### src/rtl/seg7_pkg.sv
// Shared constants and types for the seg7 scan decoder.
// Pattern table is {a,b,c,d,e,f,g}, bit 6 = a.
package seg7_pkg;

  localparam int STABLE_CYCLES_DEF = 4;

  localparam logic [6:0] SEG_TABLE [16] = '{
    7'b1111110, 7'b0110000, 7'b1101101, 7'b1111001,
    7'b0110011, 7'b1011011, 7'b1011111, 7'b1110000,
    7'b1111111, 7'b1111011, 7'b1110111, 7'b0011111,
    7'b1001110, 7'b0111101, 7'b1001111, 7'b1000111
  };

  typedef enum logic {
    SYNC,
    COLLECT
  } col_state_t;

endpackage

### src/rtl/seg7_pattern_lookup.sv
// Combinational 7-segment pattern to {nibble, legal}.
// Patterns outside the table decode to nibble 0, legal low.
module seg7_pattern_lookup
  import seg7_pkg::*;
(
  input  logic [6:0] seg,
  output logic [3:0] nibble,
  output logic       legal
);

  always_comb begin
    nibble = 4'd0;
    legal  = 1'b0;
    for (int i = 0; i < 16; i++) begin
      if (seg == SEG_TABLE[i]) begin
        nibble = 4'(i);
        legal  = 1'b1;
      end
    end
  end

endmodule

### src/rtl/seg7_scan_decoder.sv
// Multiplexed 7-seg scan decoder: debounce, frame collect, valid/ready out.
// Define SEG7_SCAN_DP_EN to add the decimal-point input and per-digit output.
module seg7_scan_decoder
  import seg7_pkg::*;
#(
  parameter int STABLE_CYCLES = STABLE_CYCLES_DEF
) (
  input  logic        clk,
  input  logic        rst,
`ifdef SEG7_SCAN_DP_EN
  input  logic        dp_in,
  output logic [3:0]  dp_out,
`endif
  input  logic [6:0]  seg_in,
  input  logic [3:0]  dig_sel,
  output logic [15:0] val_out,
  output logic        val_valid,
  input  logic        val_ready,
  output logic [3:0]  digit_err,
  output logic        overrun
);

  localparam logic [7:0] LAST = 8'(STABLE_CYCLES - 1);

  logic [6:0] prev_seg;
  logic [3:0] prev_dig;
  logic [7:0] cnt, cnt_nx;
  logic       acc;
  logic       onehot, same;

  assign onehot = (dig_sel != 4'd0) &&
                  ((dig_sel & (dig_sel - 4'd1)) == 4'd0);
  assign same   = (seg_in == prev_seg) && (dig_sel == prev_dig);

  // Saturate at LAST so each strobe interval yields a single accept.
  always_comb begin
    cnt_nx = 8'd0;
    if (same && onehot)
      cnt_nx = (cnt == LAST) ? cnt : cnt + 8'd1;
  end

  always_ff @(posedge clk) begin
    if (rst) begin
      prev_seg <= '0;
      prev_dig <= '0;
      cnt      <= '0;
      acc      <= 1'b0;
    end else begin
      prev_seg <= seg_in;
      prev_dig <= dig_sel;
      cnt      <= cnt_nx;
      acc      <= (cnt_nx == LAST) && (cnt != LAST);
    end
  end

  logic [3:0] nib;
  logic       legal;

  seg7_pattern_lookup u_lookup (
    .seg    (prev_seg),
    .nibble (nib),
    .legal  (legal)
  );

  logic [3:0] sel;
  logic [1:0] idx;

  always_comb begin
    sel = acc ? prev_dig : 4'b0001;
    idx = 2'd0;
    unique case (1'b1)
      sel[0]:  idx = 2'd0;
      sel[1]:  idx = 2'd1;
      sel[2]:  idx = 2'd2;
      sel[3]:  idx = 2'd3;
      default: idx = 2'd0;
    endcase
  end

  col_state_t      state, state_nx;
  logic [1:0]      expd, expd_nx;
  logic [2:0][3:0] part_val, part_val_nx;
  logic [2:0]      part_err, part_err_nx;
  logic            wr, clr, done;
`ifdef SEG7_SCAN_DP_EN
  logic            prev_dp;
  logic [2:0]      part_dp, part_dp_nx;
`endif

  always_comb begin
    state_nx    = state;
    expd_nx     = expd;
    part_val_nx = part_val;
    part_err_nx = part_err;
    wr          = 1'b0;
    clr         = 1'b0;
    done        = 1'b0;
    if (acc) begin
      unique case (state)
        SYNC: begin
          if (idx == 2'd0) begin
            wr       = 1'b1;
            expd_nx  = 2'd1;
            state_nx = COLLECT;
          end
        end
        COLLECT: begin
          if (idx == expd) begin
            if (idx == 2'd3) begin
              done     = 1'b1;
              state_nx = SYNC;
            end else begin
              wr      = 1'b1;
              expd_nx = expd + 2'd1;
            end
          end else if (idx == 2'd0) begin
            clr     = 1'b1;
            wr      = 1'b1;
            expd_nx = 2'd1;
          end else begin
            clr      = 1'b1;
            state_nx = SYNC;
          end
        end
        default: state_nx = SYNC;
      endcase
    end
    if (clr) begin
      part_val_nx = '0;
      part_err_nx = '0;
    end
    if (wr) begin
      part_val_nx[idx] = nib;
      part_err_nx[idx] = ~legal;
    end
  end

`ifdef SEG7_SCAN_DP_EN
  always_comb begin
    part_dp_nx = clr ? 3'd0 : part_dp;
    if (wr)
      part_dp_nx[idx] = prev_dp;
  end
`endif

  always_ff @(posedge clk) begin
    if (rst) begin
      state    <= SYNC;
      expd     <= 2'd0;
      part_val <= '0;
      part_err <= '0;
    end else begin
      state    <= state_nx;
      expd     <= expd_nx;
      part_val <= part_val_nx;
      part_err <= part_err_nx;
    end
  end

  // A completed frame only loads when the output slot is free or draining.
  logic load;
  assign load = done && (!val_valid || val_ready);

  always_ff @(posedge clk) begin
    if (rst) begin
      val_out   <= '0;
      digit_err <= '0;
      val_valid <= 1'b0;
      overrun   <= 1'b0;
    end else begin
      if (load) begin
        val_out   <= {nib, part_val};
        digit_err <= {~legal, part_err};
        val_valid <= 1'b1;
      end else if (val_valid && val_ready) begin
        val_valid <= 1'b0;
      end
      if (done && val_valid && !val_ready)
        overrun <= 1'b1;
    end
  end

`ifdef SEG7_SCAN_DP_EN
  always_ff @(posedge clk) begin
    if (rst) begin
      prev_dp <= 1'b0;
      part_dp <= '0;
      dp_out  <= '0;
    end else begin
      prev_dp <= dp_in;
      part_dp <= part_dp_nx;
      if (load)
        dp_out <= {prev_dp, part_dp};
    end
  end
`endif

endmodule

### config.mk
export PLATFORM = ihp-sg13g2
export DESIGN_NAME = seg7_scan_decoder
export DESIGN_NICKNAME = d
export VERILOG_FILES = /design/src/rtl/seg7_pkg.sv /design/src/rtl/seg7_pattern_lookup.sv /design/src/rtl/seg7_scan_decoder.sv
export SDC_FILE = /design/constraint.sdc
export NUM_CORES = 1
export LEC_CHECK = 0
export BUFFER_PORTS_ARGS = -buffer_cell sg13g2_buf_1
export CAP_MARGIN = 20
export CORE_MARGIN = 25
export CORE_UTILIZATION = 55
export CTS_CLUSTER_SIZE = 7
export DETAILED_ROUTE_END_ITERATION = 7
export PLACE_DENSITY = 0.78
export SYNTH_ARGS = -nofsm -noshare
export SYNTH_HDL_FRONTEND = slang
export SYNTH_SLANG_ARGS = --single-unit
### constraint.sdc
create_clock -name clk -period 1.5 [get_ports clk]
set_input_delay 0.15 -clock clk [delete_from_list [all_inputs] [get_ports clk]]
set_output_delay 0.15 -clock clk [all_outputs]
set_load 0.05 [all_outputs]
# ---- Yosys cells after proc, flatten, opt, wreduce, memory -nomap -nowiden
# Cells that the tools add are included.
# W data, S select, Z words.
dict set report totals {
  ff_bits 60
  input_bits 14
  out_inout_bits 22
}
dict set report classes {
  addsub 3
  n_lt_le_gt_ge 2
  eq_ne 24
  n_mux 63
  bitwise_logic 3
  reduce_logical 17
}
# operator count
set ops {}
lappend ops {{$eq A7 B7 Y1 const B} 12}
lappend ops {{$mux W4} 10}
lappend ops {{$mux W1} 31}
lappend ops {{$mux W12} 2}
lappend ops {{$eq A7 B6 Y1 const B} 3}
lappend ops {{$mux W3} 6}
lappend ops {{$eq A8 B2 Y1 const B} 2}
lappend ops {{$mux W8} 2}
lappend ops {{$bwmux W12} 1}
lappend ops {{$mux W2} 5}
lappend ops {{$logic_and A1 B1 Y1} 9}
lappend ops {{$add A8 B1 Y8 const B} 1}
lappend ops {{$demux W4 S2} 1}
lappend ops {{$ne A8 B2 Y1 const B} 1}
lappend ops {{$eq A7 B5 Y1 const B} 1}
lappend ops {{$eq A7 B7 Y1} 1}
lappend ops {{$pmux W2 S3} 1}
lappend ops {{$and A4 B4 Y4} 1}
lappend ops {{$eq A4 B4 Y1} 1}
lappend ops {{$logic_not A4 Y1} 1}
lappend ops {{$pmux W2 S2} 1}
lappend ops {{$reduce_bool A4 Y1} 1}
lappend ops {{$sub A4 B1 Y4 const B} 1}
lappend ops {{$bwmux W3} 1}
lappend ops {{14 further kinds} 16}

# ---- Longest topological paths before layout
dict set report depth {
  depth_word 20
  mapped_depth 8
}

# ---- Cells and area by module
# A second synthesis with hierarchy kept.
dict set report unflattened {
  hier_cells 344
  hier_area_um2 5718.8
}
# mod n_inst cells_each area_each_um2 seq_area_each_um2
set modules_own_cells {}
lappend modules_own_cells {seg7_scan_decoder 1 283 5018.6 2939.3}
lappend modules_own_cells {seg7_pattern_lookup 1 61 700.3 0.0}

# ---- Least setup slack after synthesis
# Ideal clock, no wire load.
dict set report synth_timing {
  kind {reg-to-reg}
  start {register prev_dig[2]}
  end {register val_out[10]}
  setup_time_ns 0.117
  arrival_time_ns 1.135
  t_required_ns 1.383
  setup_slack_ns 0.248
  path_stages_with_launch 9
  path_buffers 2
  period_less_slack_ns 1.252
  path_cell_list {dfrbpq_1 a21o_2 a221oi_1 a21oi_2 nand4_1 buf_4 buf_8 mux2_1 and2_1}
}
dict set report synth_between {
  elab_chain_len 8
  elab_cells_between_ends 9
  classes_between {eq/ne (2); mux (6); reduce/logical (1)}
}
# item line
set synth_lines {}
lappend synth_lines {{from (decl)} seg7_scan_decoder.sv:26} ;# logic [3:0] prev_dig;
lappend synth_lines {{from (signal assigned)} seg7_scan_decoder.sv:50} ;# prev_dig <= dig_sel;
lappend synth_lines {{$mux W4 *} seg7_scan_decoder.sv:69} ;# sel = acc ? prev_dig : 4'b0001;
lappend synth_lines {{$pmux W2 S3 *} seg7_scan_decoder.sv:71} ;# unique case (1'b1)
lappend synth_lines {{$eq A2 B2 Y1} seg7_scan_decoder.sv:109} ;# if (idx == 2'd3) begin
lappend synth_lines {{$mux W1} seg7_scan_decoder.sv:109}
lappend synth_lines {{$mux W1 *} seg7_scan_decoder.sv:108} ;# if (idx == expd) begin
lappend synth_lines {{$mux W1 *} seg7_scan_decoder.sv:99} ;# unique case (state)
lappend synth_lines {{$mux W1 *} seg7_scan_decoder.sv:98} ;# if (acc) begin
lappend synth_lines {{$logic_and A1 B1 Y1 *} seg7_scan_decoder.sv:162} ;# assign load = done && (!val_valid || val_ready);
lappend synth_lines {{to (signal assigned)} seg7_scan_decoder.sv:172} ;# val_out <= {nib, part_val};
lappend synth_lines {{to (decl)} seg7_scan_decoder.sv:16} ;# output logic [15:0] val_out,
# Every way passes the cells marked *; elsewhere a longest branch is shown, timed or not.
# A chain may end at the register's enable or synchronous reset.

# ---- Final worst setup path
dict set report layout_timing {
  start {register prev_dig[2]}
  end {register val_out[3]}
}
# The elaborated chain is that of the path after synthesis.

==> metrics <==
GRT Residual Overflow 0; crit share post-route 94.3%; vias in the first global route 2609; drt wl/cell 20.9 um; r2r setup slk 0.09 ns; H-tree levels 4; CTS tree built; leading cell type in the layout, fill and taps excluded tiehi; Pre-Repair DR Iteration Count 4; standard-cell rows 26; GP Congestion between 0.5 and 0.6; CP max FO 8; synthesized area per cell 17.2 um2; Setup crit end val_out[3]; sequential area share after synthesis 52.2%; failing checks fanout limit; post-DP HPWL 7.19 mm; fin crit period 1.41 ns; Rel. slew slack 87.1%; DRC errors left 0; Critical Path AT roughly 1.6 ns; worst r2r src prev_dig[2]; Power, Total 3590 uW; root buffer cell buf_4; Clock Pin Slew Worst Setup and Hold Paths 0.03 ns; Worst Tran Pin Value 0.323 ns; TAP cells 0; Clock Skew 0.00536 ns; Hold WC Path Type in -> reg; final cell utilization of the core between 70% and 80%; design area 6940 um2; proportion of layout cells with a drive suffix above 1 8.06%; Starting Density 57.1%; Max-cap violations 0; Syn Std Cell Area between 5000 and 6000 um2; Syn Inst Count 328; pwr dens about 520 nW/um2; Clock Sinks 60; max-fanout violation count 1; Skew-Pair Late Insertion Delay roughly 0.33 ns; worst vdd ir 4.35 mV; Ant. Diodes 0; initial antenna violation count 0; Critical Path End Type flop; Area Growth Syn to Fin 23.3%; Final Max Tran Viols 0; largest net degree at the start of global routing 17; reg-to-reg critical path endpoint val_out[3]; via count 2569; Placed Cells 426; die area between 20000 and 25000 um2; vias per cell between 5 and 6; Post-Layout Cell Count ~460; first-pass GRT wire length 15.7 mm; status finished, violations left; Distinct cells, synth 34; post-route ant nets 0; critical path startpoint category flop; Setup violations, final 0; CTS buffer count 17; Max Clk Rate roughly 710 MHz; Port Buffer Count 35; number of synthesized register bits 60; I/O pin count 36; Worst R2R Path Depth 9; data required time of the critical path 1.72 ns; final hold slack 0.0594 ns; chip height 151 um; Post-DP Area between 6000 and 7000 um2; number of fillers in the final layout 485; Starting DRT DRC Count around 180; Die X ~150 um; NumNets Final 471; Lkg Pwr 0.217 uW; highest-count cells in the layout ignoring fill and taps 60 x tiehi, 56 x dfrbpq_1, 53 x buf_1; Worst setup startpoint prev_dig[2]; clock buffer depth 2; final number of hold-violating endpoints 0; Ys Warns 1; gr usage total 6.30%; core box area 9860 um2; final wirelength 9.62 mm; Crit Path Category reg -> reg
[metal layers]
| layer | vias up | routed length [um] | share of wire, % | GRT usage, % |
|---|---|---|---|---|
| Metal5 | - | 6 | 0.062 | 0 |
| Metal4 | 3 | 409 | 4.3 | 0.288 |
| Metal3 | 86 | 3880 | 40 | 9.31 |
| Metal2 | 1088 | 5320 | 55 | 16.5 |
| Metal1 | 1392 | - | - | - |
[registers in the layout, summed over array words and instances, names as in the netlist, 2 cells and up]
| register | count |
|---|---|
| cnt | 8 |
| digit_err | 4 |
| expd | 2 |
| part_err | 3 |
| part_val | 12 |
| prev_dig | 4 |
| prev_seg | 7 |
| val_out | 16 |
[cells in the mapped netlist]
cell type / instances / area (um2)
dfrbpq_1: 60 / 2940
buf_8: 2 / 47.2
or2_1: 1 / 9.07
nand3b_1: 1 / 12.7
buf_1: 10 / 72.6
and3_1: 4 / 50.8
and4_1: 2 / 29.0
a221oi_1: 4 / 58.1
nor4_1: 4 / 43.5
mux2_1: 15 / 272
a21oi_1: 23 / 209
inv_1: 9 / 49.0
xor2_1: 11 / 160
a21oi_2: 2 / 29.0
a22oi_1: 5 / 54.2
inv_2: 2 / 14.5
o21ai_1: 14 / 127
buf_4: 3 / 43.5
nor2_1: 21 / 152
nor3_1: 9 / 81.6
and2_1: 22 / 200
nand2_1: 19 / 138
nor2_2: 1 / 10.9
nor2b_1: 27 / 245
nand4_1: 9 / 98.0
xnor2_1: 2 / 29.0
buf_2: 3 / 27.2
nand3_1: 25 / 227
nor3_2: 1 / 16.3
a21o_2: 1 / 14.5
or4_1: 2 / 29.0
or3_1: 5 / 63.5
tiehi: 1 / 7.26
nand2b_1: 8 / 72.6
[power by group]
| group | switching [uW] | total, uW | internal, uW |
|---|---|---|---|
| clock network | 453 | 1260 | 810 |
| registers | 15.5 | 2200 | 2180 |
| logic | 71.1 | 128 | 56.8 |
| total | 539 | 3590 | 3050 |
[final cells by class]
class | instances | area [um2] | area share, %
multi-input combinational | 238 | 2450 | 35.2
timing repair buffer | 69 | 637 | 9.17
inverter | 11 | 63.5 | 0.915
clock buffer | 17 | 392 | 5.65
tie | 60 | 435 | 6.27
sequential | 60 | 2950 | 42.4
clock inverter | 4 | 21.8 | 0.314
[worst min-delay path by stage]
stage / slack [ns] / end / startpoint / cells after the start
finish: 0.06 / prev_dig[1] / rst / 2
global route: 0.04 / prev_dig[1] / rst / 2
CTS: 0.001 / prev_dig[1] / dig_sel[1] / 2
detailed placement: 0.28 / digit_err[3] / digit_err[3] / 2
global placement: 0.28 / digit_err[3] / digit_err[3] / 2
floorplan: 0.24 / prev_seg[2] / seg_in[2] / 1
[stage by stage]
stage	setup WS (ns)	setup TNS [ns]
6_report	0.0852	0
3_5_place_dp	0.0157	0
2_1_floorplan	0.248	0
3_3_place_gp	0.0909	0
4_1_cts	0.0187	0
5_1_grt	-0.00608	-0.00608
[worst max-delay path: stages (launching register included)]
cell	delay, ns
dfrbpq_2	0.21
a21o_2	0.18
a221oi_1	0.20
a21oi_2	0.08
nand4_1	0.07
buf_1	0.10
buf_8	0.09
buf_4	0.12
mux2_1	0.17
and2_1	0.08
[kinds of logic after synthesis]
logic type / share of synthesized area, %
compound gates: 8.73
xor+xnor: 3.35
buf+inv: 4.51
flops: 52.2
mux: 4.83
other cells: 0.129
simple gates: 26.3
[what timing repair did]
item,4_1_cts,5_1_grt
endpoints found under the setup margin,1,19
hold buffers,8,2
hold endpoints to repair,8,2
setup buffers,1,1
pin swaps,1,1
gates resized for setup,1,8
(Power assumes the default switching activity.)
